The PDK used here is IHP SG13G2 with a modified .lib file: the timing, capacitance and power values were changed, while the .lef, .gds and wire RC files are unchanged. All results below are for the modified .lib, and differ from what the original PDK gives.

File: src/rtl/ctrl_pkg.sv
// Shared stage encodings, instruction-class encodings and the control-word layout.
// Latency: n/a (declarations and one pure helper function).
// Backpressure: n/a.
package ctrl_pkg;

    localparam logic [1:0] ST_LOAD    = 2'b00;
    localparam logic [1:0] ST_FETCH   = 2'b01;
    localparam logic [1:0] ST_DECODE  = 2'b10;
    localparam logic [1:0] ST_EXECUTE = 2'b11;

    // ALU-memory ops are split into load and store because the store is the
    // only class that waits in EXECUTE.
    typedef enum logic [2:0] {
        CLS_NOP     = 3'd0,
        CLS_JMP     = 3'd1,
        CLS_ALU_ST  = 3'd2,
        CLS_ALU_LD  = 3'd3,
        CLS_CJMP    = 3'd4,
        CLS_ALU_IMM = 3'd5
    } op_cls_t;

    typedef struct packed {
        logic pc_e;
        logic acc_e;
        logic sr_e;
        logic ir_e;
        logic dr_e;
        logic pmem_e;
        logic dmem_e;
        logic dmem_we;
        logic alu_e;
        logic mux1_sel;
        logic mux2_sel;
        logic pmem_le;
    } ctrl_t;

    function automatic op_cls_t op_class(input logic [3:0] op);
        if (op[3])
            return CLS_ALU_IMM;
        else if (op[2])
            return CLS_CJMP;
        else if (op[1])
            return op[0] ? CLS_ALU_LD : CLS_ALU_ST;
        else if (op[0])
            return CLS_JMP;
        else
            return CLS_NOP;
    endfunction

endpackage

File: src/rtl/ctrl_decode.sv
// Combinational control-word and next-stage decode for the control sequencer.
// Latency: zero cycles, pure combinational.
// Backpressure: dmem_ready low holds the stage for memory classes; run low holds FETCH.
module ctrl_decode
    import ctrl_pkg::*;
#(
    parameter int IR_W   = 12,
    parameter int SR_W   = 4,
    parameter int MODE_W = 4
) (
    input  logic [1:0]        stage,
    input  logic [IR_W-1:0]   ir,
    input  logic [SR_W-1:0]   sr,
    input  logic              dmem_ready,
    input  logic              run,
    input  logic              load_last,
    input  op_cls_t           cls,
    output ctrl_t             ctl,
    output logic [MODE_W-1:0] alu_mode,
    output logic [1:0]        stage_nxt
);

    // Opcode and low operand bits are consumed through cls or not at all.
    logic in_unused;
    assign in_unused = ^{ir, sr};

    // Per-stage control word and successor stage; everything defaults to idle.
    always_comb begin
        ctl       = '0;
        alu_mode  = '0;
        stage_nxt = stage;
        case (stage)
            ST_LOAD: begin
                ctl.pmem_le = 1'b1;
                ctl.pmem_e  = 1'b1;
                if (load_last)
                    stage_nxt = ST_FETCH;
            end
            ST_FETCH: begin
                if (run) begin
                    ctl.ir_e   = 1'b1;
                    ctl.pmem_e = 1'b1;
                    stage_nxt  = ST_DECODE;
                end
            end
            ST_DECODE: begin
                if (cls == CLS_ALU_LD || cls == CLS_ALU_ST) begin
                    ctl.dr_e   = 1'b1;
                    ctl.dmem_e = 1'b1;
                    if (dmem_ready)
                        stage_nxt = ST_EXECUTE;
                end else begin
                    stage_nxt = ST_EXECUTE;
                end
            end
            default: begin
                stage_nxt = ST_FETCH;
                case (cls)
                    CLS_ALU_IMM: begin
                        ctl.pc_e     = 1'b1;
                        ctl.acc_e    = 1'b1;
                        ctl.sr_e     = 1'b1;
                        ctl.alu_e    = 1'b1;
                        ctl.mux1_sel = 1'b1;
                        alu_mode     = MODE_W'(ir[IR_W-2:IR_W-4]);
                    end
                    CLS_CJMP: begin
                        ctl.pc_e     = 1'b1;
                        ctl.mux1_sel = sr[ir[IR_W-3:IR_W-4]];
                    end
                    CLS_ALU_LD: begin
                        ctl.pc_e     = 1'b1;
                        ctl.acc_e    = 1'b1;
                        ctl.sr_e     = 1'b1;
                        ctl.alu_e    = 1'b1;
                        ctl.mux1_sel = 1'b1;
                        ctl.mux2_sel = 1'b1;
                        alu_mode     = ir[IR_W-5 -: MODE_W];
                    end
                    CLS_ALU_ST: begin
                        ctl.dmem_e   = 1'b1;
                        ctl.dmem_we  = 1'b1;
                        ctl.alu_e    = 1'b1;
                        ctl.mux1_sel = 1'b1;
                        ctl.mux2_sel = 1'b1;
                        alu_mode     = ir[IR_W-5 -: MODE_W];
                        // PC and flags advance only once the write lands.
                        if (dmem_ready) begin
                            ctl.pc_e = 1'b1;
                            ctl.sr_e = 1'b1;
                        end else begin
                            stage_nxt = ST_EXECUTE;
                        end
                    end
                    CLS_JMP: begin
                        ctl.pc_e     = 1'b1;
                        ctl.mux1_sel = 1'b0;
                    end
                    default: begin
                        ctl.pc_e     = 1'b1;
                        ctl.mux1_sel = 1'b1;
                    end
                endcase
            end
        endcase
    end

endmodule

File: src/rtl/control_sequencer.sv
// Four-stage LOAD/FETCH/DECODE/EXECUTE control sequencer with program-load counter.
// Latency: one cycle per stage; enables are combinational from the current stage.
// Backpressure: run low parks in FETCH; dmem_ready low stretches memory DECODE/EXECUTE.
module control_sequencer
    import ctrl_pkg::*;
#(
    parameter int IR_W       = 12,
    parameter int SR_W       = 4,
    parameter int LOAD_DEPTH = 256,
    parameter int MODE_W     = 4,
    parameter int AW         = (LOAD_DEPTH > 1) ? $clog2(LOAD_DEPTH) : 1
) (
    input  logic              clk,
    input  logic              rst_n,
    input  logic [IR_W-1:0]   ir,
    input  logic [SR_W-1:0]   sr,
    input  logic              dmem_ready,
    input  logic              run,
    output logic [1:0]        stage,
    output logic [AW-1:0]     load_addr,
    output logic              PC_E,
    output logic              Acc_E,
    output logic              SR_E,
    output logic              IR_E,
    output logic              DR_E,
    output logic              PMem_E,
    output logic              DMem_E,
    output logic              DMem_WE,
    output logic              ALU_E,
    output logic              MUX1_Sel,
    output logic              MUX2_Sel,
    output logic              PMem_LE,
    output logic [MODE_W-1:0] ALU_Mode
);

    logic [1:0] stage_nxt;
    logic       load_last;
    logic       hold_q;
    op_cls_t    cls_q;
    op_cls_t    path_cls;
    ctrl_t      ctl;

    assign load_last = (load_addr == AW'(LOAD_DEPTH - 1));

    // The class is taken from ir on the first DECODE cycle and then frozen,
    // so an ir change during a memory wait cannot redirect the sequence.
    assign path_cls = (stage == ST_DECODE && !hold_q) ? op_class(ir[IR_W-1 -: 4]) : cls_q;

    ctrl_decode #(
        .IR_W   (IR_W),
        .SR_W   (SR_W),
        .MODE_W (MODE_W)
    ) u_decode (
        .stage      (stage),
        .ir         (ir),
        .sr         (sr),
        .dmem_ready (dmem_ready),
        .run        (run),
        .load_last  (load_last),
        .cls        (path_cls),
        .ctl        (ctl),
        .alu_mode   (ALU_Mode),
        .stage_nxt  (stage_nxt)
    );

    // Stage register, load counter and frozen instruction class.
    always_ff @(posedge clk or negedge rst_n) begin
        if (!rst_n) begin
            stage     <= ST_LOAD;
            load_addr <= '0;
            hold_q    <= 1'b0;
            cls_q     <= CLS_NOP;
        end else begin
            stage  <= stage_nxt;
            cls_q  <= path_cls;
            hold_q <= (stage == ST_DECODE || stage == ST_EXECUTE) &&
                      (stage_nxt == ST_DECODE || stage_nxt == ST_EXECUTE);
            if (stage == ST_LOAD && !load_last)
                load_addr <= load_addr + 1'b1;
            else
                load_addr <= '0;
        end
    end

    assign PC_E     = ctl.pc_e;
    assign Acc_E    = ctl.acc_e;
    assign SR_E     = ctl.sr_e;
    assign IR_E     = ctl.ir_e;
    assign DR_E     = ctl.dr_e;
    assign PMem_E   = ctl.pmem_e;
    assign DMem_E   = ctl.dmem_e;
    assign DMem_WE  = ctl.dmem_we;
    assign ALU_E    = ctl.alu_e;
    assign MUX1_Sel = ctl.mux1_sel;
    assign MUX2_Sel = ctl.mux2_sel;
    assign PMem_LE  = ctl.pmem_le;

endmodule

File: config.mk
export PLATFORM = ihp-sg13g2
export DESIGN_NAME = control_sequencer
export DESIGN_NICKNAME = d
export VERILOG_FILES = /design/src/rtl/ctrl_pkg.sv /design/src/rtl/ctrl_decode.sv /design/src/rtl/control_sequencer.sv
export SDC_FILE = /design/constraint.sdc
export NUM_CORES = 1
export LEC_CHECK = 0
export BUFFER_PORTS_ARGS = -buffer_cell sg13g2_buf_2
export CAP_MARGIN = 20
export CORE_AREA = 24 24 87 90
export CTS_CLUSTER_DIAMETER = 30
export DETAILED_ROUTE_END_ITERATION = 12
export DIE_AREA = 0 0 111 114
export LIB_FILES = /design/modified/sg13g2_stdcell_typ_1p20V_25C.lib
export PLACE_DENSITY = 0.72
export SKIP_CTS_REPAIR_TIMING = 1
export SYNTH_ARGS = -nofsm -noshare
export SYNTH_HDL_FRONTEND = slang
export SYNTH_SLANG_ARGS = --single-unit
File: constraint.sdc
create_clock -name clk -period 0.9 [get_ports clk]
set_input_delay 0.045 -clock clk [delete_from_list [all_inputs] [get_ports clk]]
set_output_delay 0.045 -clock clk [all_outputs]
set_load 0.03 [all_outputs]
File: ihp-sg13g2_excerpts/config.mk
# Excerpt of ihp-sg13g2/config.mk
# A value set with ?= is a default, which the design's own settings replace.
export DONT_USE_CELLS += \
sg13g2_lgcp_1 \
sg13g2_sighold \
sg13g2_slgcp_1 \
sg13g2_dfrbp_2
export IO_PLACER_V ?= Metal2
export IO_PLACER_H ?= Metal3
export MIN_ROUTING_LAYER    ?= Metal2
export MAX_ROUTING_LAYER    ?= Metal5
File: ihp-sg13g2_excerpts/tech.lef
# Excerpt of ihp-sg13g2/lef/sg13g2_tech.lef
LAYER Metal2
  TYPE ROUTING ;
  DIRECTION VERTICAL ;
  PITCH 0.48 ;
  WIDTH 0.20 ;
END Metal2
LAYER Metal3
  TYPE ROUTING ;
  DIRECTION HORIZONTAL ;
  PITCH 0.42 ;
  WIDTH 0.20 ;
END Metal3
LAYER Metal4
  TYPE ROUTING ;
  DIRECTION VERTICAL ;
  PITCH 0.48 ;
  WIDTH 0.20 ;
END Metal4
LAYER Metal5
  TYPE ROUTING ;
  DIRECTION HORIZONTAL ;
  PITCH 0.42 ;
  WIDTH 0.20 ;
END Metal5
# Excerpt of ihp-sg13g2/lef/sg13g2_stdcell.lef
SITE CoreSite
  CLASS CORE ;
  SIZE 0.48 BY 3.78 ;
END CoreSite
File: ihp-sg13g2_excerpts/setRC.tcl
# Excerpt of ihp-sg13g2/setRC.tcl
# Resistance in kohm and capacitance in pF, per um of wire. Final timing uses extracted values instead.
set_layer_rc -layer Metal2 -resistance 2.53519E-03 -capacitance 1.69121E-04
set_layer_rc -layer Metal3 -resistance 1.54329E-03 -capacitance 1.82832E-04
set_layer_rc -layer Metal4 -resistance 6.31424E-04 -capacitance 1.66454E-04
set_layer_rc -layer Metal5 -resistance 6.84051E-04 -capacitance 8.57431E-05
set_wire_rc -signal -resistance 2.07259E-03 -capacitance 1.73072E-04
set_wire_rc -clock -resistance 2.48603E-03 -capacitance 1.44812E-04
File: ihp-sg13g2_excerpts/modified/cells.lib
/* Modified .lib (not the original IHP SG13G2 values) */
/* An excerpt, not the whole library; the values are the modified ones that the flow read. Cells:
   for some kinds of gate, the type with the most total area after synthesis (run 1). It also covers
   part of the worst setup path after layout (run 1). Some of that path's arcs have their delay
   table, with only the index points near the path's slews and loads. Further tables are examples,
   with their first few index points only. Other cells, attributes and tables are omitted. */
/* /design/modified/sg13g2_stdcell_typ_1p20V_25C.lib (modified) */
library (sg13g2_stdcell_typ_1p20V_25C) {
  delay_model : table_lookup;
  capacitive_load_unit (1,pf);
  leakage_power_unit : "1pW";
  time_unit : "1ns";
  voltage_unit : "1V";
  nom_voltage : 1.2;
  power_lut_template (POWER_7x7ds1) {
    variable_1 : input_transition_time;
    variable_2 : total_output_net_capacitance;
  }
  lu_table_template (TIMING_DELAY_7x7ds1) {
    variable_1 : input_net_transition;
    variable_2 : total_output_net_capacitance;
  }
  power_lut_template (passive_POWER_7x1ds1) {
    variable_1 : input_transition_time;
  }
  cell (sg13g2_a21oi_1) {
    area : 9.072;
    cell_leakage_power : 82.4234;
    pin (Y) {
      direction : "output";
      function : "!((A1*A2)+B1)";
      internal_power () {
        related_pin : "B1";
        rise_power (POWER_7x7ds1) {
          index_1 ("0.0186, 0.0966, 0.174");
          index_2 ("0.001, 0.0234");
          values ( \
            "0.00200635, 0.00240666", \
            "0.00195317, 0.00218401", \
            "0.00209094, 0.00211552" \
          );
        }
      }
    }
    pin (A1) {
      direction : "input";
      capacitance : 0.00256183;
    }
    pin (A2) {
      direction : "input";
      capacitance : 0.00259207;
    }
    pin (B1) {
      direction : "input";
      capacitance : 0.00244655;
    }
  }
  cell (sg13g2_a21oi_2) {
    area : 14.5152;
    pin (Y) {
      direction : "output";
      function : "!((A1*A2)+B1)";
      timing () {
        related_pin : "A1";
        timing_sense : negative_unate;
        timing_type : combinational;
        cell_fall (TIMING_DELAY_7x7ds1) {
          index_1 ("0.0966, 0.174");
          index_2 ("0.001, 0.0468, 0.078");
          values ( \
            "0.0643611, 0.177417, 0.24272", \
            "0.081472, 0.214614, 0.283678" \
          );
        }
      }
    }
    pin (A1) {
      direction : "input";
      capacitance : 0.00494108;
    }
    pin (A2) {
      direction : "input";
      capacitance : 0.00516824;
    }
    pin (B1) {
      direction : "input";
      capacitance : 0.00479409;
    }
  }
  cell (sg13g2_and4_1) {
    area : 14.5152;
    cell_leakage_power : 129.123;
    pin (X) {
      direction : "output";
      function : "(A*B*C*D)";
      timing () {
        related_pin : "A";
        timing_sense : positive_unate;
        timing_type : combinational;
        cell_rise (TIMING_DELAY_7x7ds1) {
          index_1 ("0.0186, 0.0966, 0.174");
          index_2 ("0.001, 0.0234, 0.039");
          values ( \
            "0.0898886, 0.155354, 0.191352", \
            "0.113649, 0.179656, 0.215591", \
            "0.133056, 0.199787, 0.235961" \
          );
        }
      }
    }
    pin (A) {
      direction : "input";
      capacitance : 0.00241717;
    }
    pin (B) {
      direction : "input";
      capacitance : 0.00254571;
    }
    pin (C) {
      direction : "input";
      capacitance : 0.00254101;
    }
    pin (D) {
      direction : "input";
      capacitance : 0.00254913;
    }
  }
  cell (sg13g2_buf_2) {
    area : 9.072;
    cell_leakage_power : 107.112;
    pin (X) {
      direction : "output";
      function : "A";
    }
    pin (A) {
      direction : "input";
      capacitance : 0.00261926;
    }
  }
  cell (sg13g2_buf_4) {
    area : 14.5152;
    pin (X) {
      direction : "output";
      function : "A";
      timing () {
        related_pin : "A";
        timing_sense : positive_unate;
        timing_type : combinational;
        cell_fall (TIMING_DELAY_7x7ds1) {
          index_1 ("0.0186, 0.0966");
          index_2 ("0.001, 0.0936, 0.156");
          values ( \
            "0.0449601, 0.0911851, 0.116682", \
            "0.0718885, 0.11884, 0.14445" \
          );
        }
      }
    }
    pin (A) {
      direction : "input";
      capacitance : 0.00370215;
    }
  }
  cell (sg13g2_dfrbpq_1) {
    area : 48.9888;
    cell_leakage_power : 265.468;
    pin (Q) {
      direction : "output";
      function : "IQ";
    }
    pin (CLK) {
      direction : "input";
      capacitance : 0.00290816;
      internal_power () {
        rise_power (passive_POWER_7x1ds1) {
          index_1 ("0.0186, 0.0966");
          values ( \
            "0.00950025, 0.00916803" \
          );
        }
      }
    }
    pin (D) {
      direction : "input";
      capacitance : 0.0014906;
    }
    pin (RESET_B) {
      direction : "input";
      capacitance : 0.00534099;
    }
    ff (IQ,IQN) {
      clear : "RESET_B'";
      clocked_on : "CLK";
      next_state : "D";
    }
  }
  cell (sg13g2_dfrbpq_2) {
    area : 50.8032;
    pin (Q) {
      direction : "output";
      function : "IQ";
      timing () {
        related_pin : "CLK";
        timing_sense : non_unate;
        timing_type : rising_edge;
        cell_rise (TIMING_DELAY_7x7ds1) {
          index_1 ("0.0186, 0.0966, 0.174");
          index_2 ("0.001, 0.0468");
          values ( \
            "0.19595, 0.279917", \
            "0.239883, 0.323838", \
            "0.269937, 0.353874" \
          );
        }
      }
    }
    pin (CLK) {
      direction : "input";
      capacitance : 0.00291801;
    }
    pin (D) {
      direction : "input";
      capacitance : 0.00149444;
    }
    pin (RESET_B) {
      direction : "input";
      capacitance : 0.00538726;
    }
    ff (IQ,IQN) {
      clear : "RESET_B'";
      clocked_on : "CLK";
      next_state : "D";
    }
  }
  cell (sg13g2_inv_1) {
    area : 5.4432;
    cell_leakage_power : 61.7431;
    pin (Y) {
      direction : "output";
      function : "!(A)";
      timing () {
        related_pin : "A";
        timing_sense : negative_unate;
        timing_type : combinational;
        cell_rise (TIMING_DELAY_7x7ds1) {
          index_1 ("0.0186, 0.0966");
          index_2 ("0.001, 0.0234, 0.039");
          values ( \
            "0.0168631, 0.0696155, 0.105072", \
            "0.0326634, 0.104451, 0.14132" \
          );
        }
      }
    }
    pin (A) {
      direction : "input";
      capacitance : 0.00263805;
    }
  }
  cell (sg13g2_mux4_1) {
    area : 38.1024;
    cell_leakage_power : 232.488;
    pin (X) {
      direction : "output";
      function : "(A0*(!S0*!S1))+(A1*(S0*!S1))+(A2*(!S0*S1))+(A3*(S0*S1))";
      timing () {
        related_pin : "A0";
        timing_sense : positive_unate;
        timing_type : combinational;
        cell_rise (TIMING_DELAY_7x7ds1) {
          index_1 ("0.0186, 0.0966, 0.174");
          index_2 ("0.001, 0.0234, 0.039");
          values ( \
            "0.112744, 0.178084, 0.214956", \
            "0.139766, 0.205216, 0.242103", \
            "0.162362, 0.22859, 0.265494" \
          );
        }
      }
    }
    pin (A0) {
      direction : "input";
      capacitance : 0.00233722;
    }
    pin (A1) {
      direction : "input";
      capacitance : 0.00231818;
    }
    pin (A2) {
      direction : "input";
      capacitance : 0.00233608;
    }
    pin (A3) {
      direction : "input";
      capacitance : 0.00238796;
    }
    pin (S0) {
      direction : "input";
      capacitance : 0.00692898;
    }
    pin (S1) {
      direction : "input";
      capacitance : 0.00421516;
    }
  }
  cell (sg13g2_nand2_1) {
    area : 7.2576;
    cell_leakage_power : 42.2477;
    pin (Y) {
      direction : "output";
      function : "!(A*B)";
      timing () {
        related_pin : "A";
        timing_sense : negative_unate;
        timing_type : combinational;
        cell_rise (TIMING_DELAY_7x7ds1) {
          index_1 ("0.0186, 0.0966");
          index_2 ("0.001, 0.0234, 0.039");
          values ( \
            "0.0261257, 0.0998893, 0.14961", \
            "0.0502614, 0.14894, 0.200435" \
          );
        }
      }
    }
    pin (A) {
      direction : "input";
      capacitance : 0.00242418;
    }
    pin (B) {
      direction : "input";
      capacitance : 0.00250162;
    }
  }
  cell (sg13g2_nor2_1) {
    area : 7.2576;
    cell_leakage_power : 82.0943;
    pin (Y) {
      direction : "output";
      function : "!(A+B)";
      internal_power () {
        related_pin : "B";
        rise_power (POWER_7x7ds1) {
          index_1 ("0.0186, 0.0966");
          index_2 ("0.001, 0.0234, 0.039");
          values ( \
            "0.00161027, 0.00191146, 0.00191327", \
            "0.00155014, 0.00172886, 0.00175447" \
          );
        }
      }
    }
    pin (A) {
      direction : "input";
      capacitance : 0.00249336;
    }
    pin (B) {
      direction : "input";
      capacitance : 0.00239363;
    }
  }
  cell (sg13g2_nor2b_2) {
    area : 12.7008;
    pin (Y) {
      direction : "output";
      function : "!(A+!B_N)";
      timing () {
        related_pin : "B_N";
        timing_sense : positive_unate;
        timing_type : combinational;
        cell_rise (TIMING_DELAY_7x7ds1) {
          index_1 ("0.0186, 0.0966, 0.174");
          index_2 ("0.001, 0.0468, 0.078");
          values ( \
            "0.091912, 0.250359, 0.355423", \
            "0.136403, 0.294989, 0.400386", \
            "0.165941, 0.325454, 0.43081" \
          );
        }
      }
    }
    pin (A) {
      direction : "input";
      capacitance : 0.00465075;
    }
    pin (B_N) {
      direction : "input";
      capacitance : 0.00219799;
    }
  }
  cell (sg13g2_o21ai_1) {
    area : 9.072;
    cell_leakage_power : 67.1192;
    pin (Y) {
      direction : "output";
      function : "!((A1+A2)*B1)";
      timing () {
        related_pin : "A1";
        timing_sense : negative_unate;
        timing_type : combinational;
        cell_rise (TIMING_DELAY_7x7ds1) {
          index_1 ("0.0186, 0.0966");
          index_2 ("0.001, 0.0234");
          values ( \
            "0.0655047, 0.219154", \
            "0.0934413, 0.250911" \
          );
        }
      }
    }
    pin (A1) {
      direction : "input";
      capacitance : 0.00259609;
    }
    pin (A2) {
      direction : "input";
      capacitance : 0.00257226;
    }
    pin (B1) {
      direction : "input";
      capacitance : 0.00247142;
    }
  }
  cell (sg13g2_or2_1) {
    area : 9.072;
    cell_leakage_power : 118.342;
    pin (X) {
      direction : "output";
      function : "(A+B)";
    }
    pin (A) {
      direction : "input";
      capacitance : 0.00264156;
    }
    pin (B) {
      direction : "input";
      capacitance : 0.00245792;
    }
  }
  cell (sg13g2_or3_1) {
    area : 12.7008;
    pin (X) {
      direction : "output";
      function : "(A+B+C)";
      timing () {
        related_pin : "C";
        timing_sense : positive_unate;
        timing_type : combinational;
        cell_fall (TIMING_DELAY_7x7ds1) {
          index_1 ("0.0186, 0.0966");
          index_2 ("0.001, 0.0234, 0.039");
          values ( \
            "0.129536, 0.215464, 0.259633", \
            "0.162501, 0.249177, 0.292998" \
          );
        }
      }
    }
    pin (A) {
      direction : "input";
      capacitance : 0.00277583;
    }
    pin (B) {
      direction : "input";
      capacitance : 0.00270456;
    }
    pin (C) {
      direction : "input";
      capacitance : 0.0025713;
    }
  }
  cell (sg13g2_xor2_1) {
    area : 14.5152;
    cell_leakage_power : 175.576;
    pin (X) {
      direction : "output";
      function : "(A^B)";
      timing () {
        related_pin : "A";
        timing_sense : non_unate;
        timing_type : combinational;
        cell_rise (TIMING_DELAY_7x7ds1) {
          index_1 ("0.0186, 0.0966, 0.174");
          index_2 ("0.001, 0.0234, 0.039");
          values ( \
            "0.0393466, 0.127747, 0.188292", \
            "0.0585175, 0.149924, 0.210666", \
            "0.0702495, 0.168592, 0.229843" \
          );
        }
      }
    }
    pin (A) {
      direction : "input";
      capacitance : 0.00626234;
    }
    pin (B) {
      direction : "input";
      capacitance : 0.00559781;
    }
  }
}
# results with the modified .lib
Use of the excerpt's cells after synthesis (run 1):

Cells by type
* dfrbpq_1: number 14, area 685.8 um^2
* nor2_1: number 18, area 130.6 um^2
* a21oi_1: number 10, area 90.7 um^2
* nand2_1: number 12, area 87.1 um^2
* o21ai_1: number 8, area 72.6 um^2
* xor2_1: number 4, area 58.1 um^2
* inv_1: number 9, area 49.0 um^2
* and4_1: number 3, area 43.5 um^2
* mux4_1: number 1, area 38.1 um^2
* buf_2: number 2, area 18.1 um^2
* or2_1: number 2, area 18.1 um^2
* a21oi_2: number 1, area 14.5 um^2
* nor2b_2: number 1, area 12.7 um^2
* or3_1: number 1, area 12.7 um^2
* other types (13): number 32, area 346.5 um^2
* total: number 118, area 1678.3 um^2

Cell delays on the worst setup path of the routed design (run 1):

Loads are pin plus wire capacitance. Wire resistance can move a delay away from a plain table lookup.

* kind: flip-flop to output port
* launch clock arrival: 0.1200 ns

Arcs
* dfrbpq_2: arc CLK to Q, edge in and out rise to rise, input wire delay 0.0000 ns, input transition 0.0558 ns, load capacitance 0.0167 pF, cell delay 0.2456 ns, arrival at the output 0.3656 ns
* nor2b_2: arc B_N to Y, edge in and out rise to rise, input wire delay 0.0001 ns, input transition 0.0546 ns, load capacitance 0.0258 pF, cell delay 0.1980 ns, arrival at the output 0.5637 ns
* a21oi_2: arc A1 to Y, edge in and out rise to fall, input wire delay 0.0004 ns, input transition 0.1417 ns, load capacitance 0.0082 pF, cell delay 0.0940 ns, arrival at the output 0.6580 ns
* or3_1: arc C to X, edge in and out fall to fall, input wire delay 0.0001 ns, input transition 0.0631 ns, load capacitance 0.0063 pF, cell delay 0.1687 ns, arrival at the output 0.8268 ns
* buf_4: arc A to X, edge in and out fall to fall, input wire delay 0.0001 ns, input transition 0.0492 ns, load capacitance 0.0193 pF, cell delay 0.0646 ns, arrival at the output 0.8915 ns
* o21ai_1: arc A1 to Y, edge in and out fall to rise, input wire delay 0.0003 ns, input transition 0.0214 ns, load capacitance 0.0045 pF, cell delay 0.0904 ns, arrival at the output 0.9822 ns
* buf_2: arc A to X, edge in and out rise to rise, input wire delay 0.0000 ns, input transition 0.0886 ns, load capacitance 0.0365 pF, cell delay 0.1038 ns, arrival at the output 1.0860 ns

* arrival: 1.0868 ns
* data required time: 0.8550 ns
* path slack: -0.2318 ns

# results with the modified .lib
==> run summary, run 1 <==
outcome: finished, violations left
failing checks: setup timing
area grow syn2layout: 56.2%
commonest non-fill, non-tap cell in the layout: buf_2
Syn Area/Cell: 14.2 sq um
cell count of the worst reg-to-reg path: 5
# diodes: 0
clk sink count: 14
leak pwr: 51.1 nW
post-synthesis cell count: 118
RSZ-0062 raised after global routing: yes
share of cells above drive strength 1: 44.2%
Clk network pwr share: 7.0%
first-pass GRT wire length: 6890 um
Critical Path Source Type: flip-flop
NumNets Final: 228
# setup viols final: 14
Reg2Reg Setup Slack: -0.07 ns
max-fanout violation count: 0
Tot Pwr: 2.72 mW
crit share post-route: 126%
Synth Flop Type: dfrbpq_1
maximum VDD drop: 7.74 mV
std cell rows: 16
Seq pwr share: 36.1%
final slew viol count: 0
global route total overflow: 0
worst slack at placement: -0.0934 ns
CP startpoint: stage[1]
slew of the pin with the lowest slew margin: 0.160 ns
Logic pwr share: 56.9%
Seq/Total Area, Yosys: 40.9%
Die Ht: 114 um
Die W: 111 um
P per Cell Area: 1040 nW/um^2
Netlist cell types: 27
DRC: 0
Ports: 46
Vias: 1148
final hold vios: 0
Post-Route Skew: 0.00236 ns
Ys Warns: 1
CP arrival: 1.09 ns
num tapcells: 0
final wirelength: 4800 um
crit path max fanout: 6
max-cap check violation count: 0
worst reg2reg path endpoint: hold_q
Fmax: 884 MHz
most frequent cells in the layout: 48 x buf_2, 37 x buf_1, 10 x nor2_2
port bufs: 41
Routed Antenna Nets: 0
synthesized cell area: 1680 sq um
filler cell count: 199
Final HPWL DP: 3850 um
router iterations before antenna repair: 4
Slew headroom: 93.6%
HP Class: input port to async pin
DIE AREA: 12700 sq um
Inserted Clock Buffers: 3
worst skew pair latency: 0.12 ns
CP Data Required Time: 0.85 ns
final worst path period need: 1.13 ns
via count of the first global-routing pass: 1132
worst reg2reg startpoint: stage[1]
GRT Overall Usage: 4.91%
Final WS setup: -0.232 ns
CTS clock-pin slew for the worst setup and hold paths: 0.06 ns
cell-internal power: 1.65 mW
Sw Ratio: 39.4%
largest net degree at the start of global routing: 9
CTS tree: built
Clock Path Buffers: 2
H-tree levels: 1
vias per cell: 5.57
Core Region: 3800 sq um
antenna violations before repair: 0
initial core utilization: 44.1%
routed len/inst: 23.3 um
worst setup path class: flip-flop to primary output
syn nets: 138
P_sw: 1.07 mW
Root Buffer: buf_2
drt initial violations: 64
number of synthesized register bits: 14
routability cong.: 0.548
crit path capture type: primary output
==> metal layers <==
metal | wire length (um) | GRT usage [%] | up-vias
Metal1 | - | - | 597
Metal4 | 197 | 0.193 | 0
Metal5 | 0 | 0 | -
Metal3 | 1980 | 7.50 | 43
Metal2 | 2630 | 12.6 | 508
==> metrics by stage <==
stage / cells / utilization [%] / hold slack (ns) / setup TNS [ns] / area [sq um]
after floorplan: 118 / - / 0.159 / -1.47 / 1710
after global placement: 191 / 60.9 / 0.254 / -0.210 / 2320
after detailed placement: 191 / 60.9 / 0.258 / -0.626 / 2320
after CTS: 194 / 61.6 / 0.137 / -2.34 / 2340
after global routing: 206 / 68.9 / 0.133 / -3.33 / 2620
final: 206 / 68.9 / 0.136 / -2.17 / 2620
==> power groups by stage <==
stage	sequential, mW	combinational (mW)	clock [mW]
2_1_floorplan	1.07	0.635	0
3_3_place_gp	0.980	1.22	0
3_5_place_dp	0.984	1.26	0
4_1_cts	0.973	1.26	0.194
5_1_grt	0.990	1.68	0.217
6_report	0.983	1.55	0.190
==> critical path, stage by stage, from the launching register on <==
cell	delay, ns
dfrbpq_2	0.25
nor2b_2	0.20
a21oi_2	0.09
or3_1	0.17
buf_4	0.06
o21ai_1	0.09
buf_2	0.10
==> cells by family after synthesis <==
family | after synthesis | share of synthesized area (%)
buffers and inverters | 12 | 4.43
muxes | 2 | 3.35
and+or+nand+nor | 59 | 30.9
xor gates and xnor gates | 7 | 6.05
AOI/OAI and AO/OA | 24 | 14.4
DFF | 14 | 40.9
==> synthesized netlist by cell type, drive strengths merged (3+ instances only) <==
master / n / area share, %
nand4: 5 / 3.2
o21ai: 8 / 4.3
dfrbpq: 14 / 41
xnor2: 3 / 2.6
nand2: 12 / 5.2
nand3: 5 / 2.7
xor2: 4 / 3.5
nand2b: 4 / 2.2
buf: 3 / 1.5
a21o: 3 / 2.3
a21oi: 11 / 6.3
nor2: 18 / 7.8
nor4: 3 / 1.9
inv: 9 / 2.9
and4: 3 / 2.6
==> flip-flops by register name, indices dropped and copies added (netlist names) <==
register / count
cls_q: 3
hold_q: 1
load_addr: 8
stage: 2
==> layout make-up <==
type | count | area, sq um | area share [%]
Multi-Input combinational cell | 92 | 1050 | 39.9
Timing Repair Buffer | 88 | 800 | 30.5
Sequential cell | 14 | 699 | 26.6
Inverter | 9 | 50.8 | 1.94
Clock buffer | 3 | 27.2 | 1.04
==> how the worst max path moves through the flow <==
stage	cells after the start	endpoint	slack, ns
finish	6	ALU_Mode[2]	-0.23
global route	6	MUX1_Sel	-0.32
CTS	5	ALU_Mode[1]	-0.25
detailed placement	5	ALU_Mode[1]	-0.09
global placement	5	ALU_Mode[0]	-0.05
floorplan	4	MUX1_Sel	-0.23
(Power assumes the default switching activity.)
==> run 2: changes to the inputs <==
- CORE_AREA: 24 24 87 90 -> 24 24 95 98
- DIE_AREA: 0 0 111 114 -> 0 0 119 122
- PLACE_DENSITY: 0.72 -> 0.58
# results with the modified .lib
==> run summary, run 2 (synthesis results as in run 1) <==
Fmax: 910 MHz (+3.0%)
router iterations before antenna repair: 4 (unchanged)
GRT Overall Usage: 4.32% (-0.59 points)
drt initial violations: 91 (+42%)
largest registers: load_addr (8), cls_q (3), stage (2)
non-filler cells, final: 203 (-1.5%)
leak pwr: 80.7 nW (+58%)
commonest non-fill, non-tap cell in the layout: buf_2
crit share post-route: 122% (-3.7 points)
Routed Antenna Nets: 0 (unchanged)
worst slack at placement: -0.0938 ns (-0.000427 ns)
routability cong.: 0.526 (-4.1%)
Core Util, Final: 54.6% (-14 points)
slew of the pin with the lowest slew margin: 0.167 ns (+0.00779 ns)
std cell rows: 18 (+2)
Biggest register: load_addr
final slew viol count: 0 (unchanged)
initial core utilization: 35.0% (-9.2 points)
number of flip-flops in the largest register: 8 (unchanged)
CP Data Required Time: 0.85 ns (about the same)
worst skew pair latency: 0.12 ns (about the same)
NumNets Final: 225 (-1.3%)
CP arrival: 1.05 ns (-0.04 ns)
Clock Path Buffers: 2 (unchanged)
largest net degree at the start of global routing: 9 (unchanged)
area grow syn2layout: 56.3% (about the same)
share of cells above drive strength 1: 43.8% (-0.33 points)
HP Class: input port to async pin
most frequent cells in the layout: 45 x buf_2, 32 x buf_1, 13 x nor2_1, 9 x nand2_1
max-fanout violation count: 0 (unchanged)
Die Ht: 122 um (+7.0%)
DIE AREA: 14500 sq um (+15%)
worst setup path class: flip-flop to primary output
setup_tns: -1.66 ns (+0.515 ns)
max-cap check violation count: 0 (unchanged)
CTS clock-pin slew for the worst setup and hold paths: 0.03 ns (-0.03 ns)
crit path max fanout: 4 (-2)
# diodes: 0 (unchanged)
Core Region: 4800 sq um (+26%)
final worst path period need: 1.10 ns (-0.0332 ns)
# setup viols final: 16 (+2)
final hold vios: 0 (unchanged)
Slew headroom: 93.3% (-0.31 points)
num tapcells: 0 (unchanged)
Die W: 119 um (+7.2%)
final wirelength: 4990 um (+4.1%)
crit path capture type: primary output
Ports: 46 (unchanged)
via count of the first global-routing pass: 1095 (-3.3%)
filler cell count: 298 (+50%)
failing checks: setup timing
vias per cell: 5.52 (-0.91%)
Inserted Clock Buffers: 3 (unchanged)
global route total overflow: 0 (unchanged)
H-tree levels: 1 (unchanged)
Post-Route Skew: 0.000218 ns (-0.00214 ns)
RSZ-0062 raised after global routing: yes
clk sink count: 14 (unchanged)
CTS tree: built
antenna violations before repair: 0 (unchanged)
routed len/inst: 24.6 um (+5.6%)
Final WS setup: -0.199 ns (+0.0332 ns)
maximum VDD drop: 9.88 mV (+28%)
Vias: 1121 (-2.4%)
DRC: 0 (unchanged)
final instance area: 2620 sq um (about the same)
DP Cell Count: 192 (+0.52%)
port bufs: 41 (unchanged)
P per Cell Area: 1060 nW/um^2 (+1.7%)
Root Buffer: buf_4
outcome: finished, violations left
Final HPWL DP: 3890 um (+0.89%)
first-pass GRT wire length: 6930 um (+0.62%)
Critical Path Source Type: flip-flop
DP Area: 2320 sq um (+0.31%)
run 2: cell count changes in the layout (fill, tap and decap cells not counted), sizes merged:
cell,before,now
buf,91,88
run 2: layer usage:
metal | GRT usage, % | wire length (um)
Metal3 | 6.74 | 2040
Metal2 | 11.1 | 2800
Metal4 | 0 | 149
Metal5 | 0 | 0
run 2: final cells by class:
| class | count | area [sq um] | share of cell area, % |
|---|---|---|---|
| Inverter | 9 | 54.4 | 2.07 |
| Clock buffer | 3 | 43.5 | 1.66 |
| Timing Repair Buffer | 85 | 802 | 30.6 |
| Sequential cell | 14 | 700 | 26.7 |
| Multi-Input combinational cell | 92 | 1020 | 39.0 |
run 2: critical path, cell delays in order, from the launching register on:
cell and delay (ns):
dfrbpq_2 0.23, nor2b_2 0.17, a21oi_1 0.12, nor4_2 0.20, a221oi_1 0.11, buf_2 0.10
run 2: power by group:
group / switching [mW] / internal (mW)
clock network: 0.121 / 0.129
logic: 0.862 / 0.670
registers: 0.0697 / 0.916
run 2: path summary, 6_finish.rpt:
path	start	to	slack [ns]	depth (start not counted)
min	rst_n	hold_q	0.14	1
min in group clk	dmem_ready	stage[1]	0.18	4
min reg2reg	load_addr[7]	load_addr[7]	0.36	2
max	stage[1]	MUX1_Sel	-0.20	5
max reg2reg	stage[1]	hold_q	-0.08	6
max in group asynchronous	rst_n	cls_q[2]	0.53	2
run 2: through the flow:
step	power (mW)	hold slack, ns
after floorplan	1.70	0.159
after global placement	2.22	0.255
after detailed placement	2.25	0.261
after CTS	2.50	0.138
after global routing	2.93	0.145
final	2.77	0.142
==> run 3: changes to the inputs <==
- PLACE_DENSITY: 0.58 -> unset
- PLACE_DENSITY_LB_ADDON: unset -> 0.15
# results with the modified .lib
==> run summary, run 3 (synthesis results as in run 1) <==
largest net degree at the start of global routing: 9 (unchanged)
vias per cell: 5.31 (-3.8%)
CTS clock-pin slew for the worst setup and hold paths: 0.04 ns (about the same)
Core Util, Final: 55.1% (+0.49 points)
initial core utilization: 35.0% (unchanged)
Core Region: 4800 sq um (unchanged)
WL Metal3: 2060 um (+1.2%)
Die W: 119 um (unchanged)
Biggest register: load_addr
Inserted Clock Buffers: 3 (unchanged)
worst path cell trace: nor2b_2 > buf_2 > buf_2 > nand4_1 > o21ai_1 > a221oi_1 > buf_2
max-cap check violation count: 0 (unchanged)
crit share post-route: 122% (-0.26 points)
Final HPWL DP: 3830 um (-1.4%)
Ports: 46 (unchanged)
GRT Overall Usage: 4.23% (-0.086 points)
maximum VDD drop: 5.36 mV (-46%)
largest registers: load_addr (8), cls_q (3), stage (2)
final slew viol count: 0 (unchanged)
routability cong.: 0.536 (+2.0%)
RSZ-0062 raised after global routing: yes
final worst path period need: 1.10 ns (-0.00233 ns)
Fmax: 912 MHz (+0.21%)
most used cell, CP: buf_2
failing checks: setup timing
most frequent cells in the layout: 50 x buf_2, 31 x buf_1, 12 x nor2_1, 10 x nand2_1, 9 x inv_1
antenna violations before repair: 0 (unchanged)
# setup viols final: 15 (-1)
commonest non-fill, non-tap cell in the layout: buf_2
share of cells above drive strength 1: 40.6% (-3.3 points)
CTS tree: built
Post-Route Skew: 0.00264 ns (+0.00242 ns)
P per Cell Area: 1080 nW/um^2 (+2.6%)
via count of the first global-routing pass: 1090 (-0.46%)
non-filler cells, final: 207 (+2.0%)
CP startpoint: stage[1]
# diodes: 0 (unchanged)
outcome: finished, violations left
filler cell count: 304 (+2.0%)
Routed Antenna Nets: 0 (unchanged)
Critical Path Source Type: flip-flop
clk sink count: 14 (unchanged)
NumNets Final: 228 (+1.3%)
CP arrival: 1.05 ns (about the same)
drt initial violations: 33 (-64%)
H-tree levels: 1 (unchanged)
max incr delay on CP: 0.23 ns (about the same)
DP Area: 2310 sq um (-0.47%)
Final WS setup: -0.196 ns (+0.00233 ns)
final wirelength: 4720 um (-5.5%)
area grow syn2layout: 57.7%
worst slack at placement: -0.0812 ns (+0.0126 ns)
slew of the pin with the lowest slew margin: 0.171 ns (+0.00369 ns)
router iterations before antenna repair: 4 (unchanged)
Root Buffer: buf_4
worst setup path class: flip-flop to primary output
crit path max fanout: 4 (unchanged)
leak pwr: 79.9 nW (-1.0%)
Die Ht: 122 um (unchanged)
port bufs: 41 (unchanged)
final hold vios: 0 (unchanged)
DRC: 0 (unchanged)
num tapcells: 0 (unchanged)
global route total overflow: 0 (unchanged)
max-fanout violation count: 0 (unchanged)
Metal4 routed WL: 55 um (-63%)
final instance area: 2650 sq um (+0.90%)
Vias: 1100 (-1.9%)
crit path capture type: primary output
Clock Path Buffers: 2 (unchanged)
HP Class: input port to async pin
slowest library cell on the worst path: dfrbpq_2
routed len/inst: 22.8 um (-7.4%)
worst reg2reg startpoint: stage[1]
first-pass GRT wire length: 6820 um (-1.7%)
DIE AREA: 14500 sq um (unchanged)
Slew headroom: 93.2% (-0.15 points)
worst skew pair latency: 0.12 ns (about the same)
std cell rows: 18 (unchanged)
DP Cell Count: 190 (-1.0%)
number of flip-flops in the largest register: 8 (unchanged)
wire length on Metal2: 2600 um (-7.3%)
CP Data Required Time: 0.85 ns (about the same)
-- run 3: power breakdown --
group	switching, mW	internal (mW)
clock	0.135	0.143
combinational	0.846	0.755
sequential	0.0760	0.911
-- run 3: cell type report --
type                       instances  area (sq um)  share of cell area [%]
inverter                           9          49.0                    1.85
sequential                        14           697                    26.3
multi-input combinational         92           987                    37.3
timing repair buffer              88           864                    32.6
clock buffer                       4          50.8                    1.92
-- run 3: final timing paths --
| check | cells after the start | to | slack, ns |
|---|---|---|---|
| worst max-delay path | 7 | MUX1_Sel | -0.20 |
| worst min-delay path | 1 | stage[0] | 0.14 |
| worst max register to register | 6 | hold_q | -0.08 |
| worst min register to register | 2 | load_addr[7] | 0.36 |
| max in group asynchronous | 2 | cls_q[1] | 0.53 |
| min in group clk | 4 | stage[1] | 0.18 |
-- run 3: worst max-delay path: cells and delay by family (launching register included) --
| kind | cells | cell delay [ns] |
|---|---|---|
| simple gates | 2 | 0.28 |
| compound gates | 2 | 0.17 |
| buf+inv | 3 | 0.23 |
| flops | 1 | 0.23 |
-- run 3: per-layer routing --
layer   global-route usage [%]  share of wire, %  up-vias
Metal5                       0                 0        -
Metal4                   0.201               1.2        0
Metal3                    6.96                44       15
Metal2                    10.2                55      485
Metal1                       -                 -      600
-- run 3: stage by stage --
step	hold WS (ns)	setup TNS, ns	power (mW)
finish	0.139	-1.83	2.87
global route	0.139	-2.99	3.04
CTS	0.136	-2.31	2.53
global placement	0.254	-0.216	2.23
detailed placement	0.255	-0.434	2.24
floorplan	0.159	-1.47	1.70
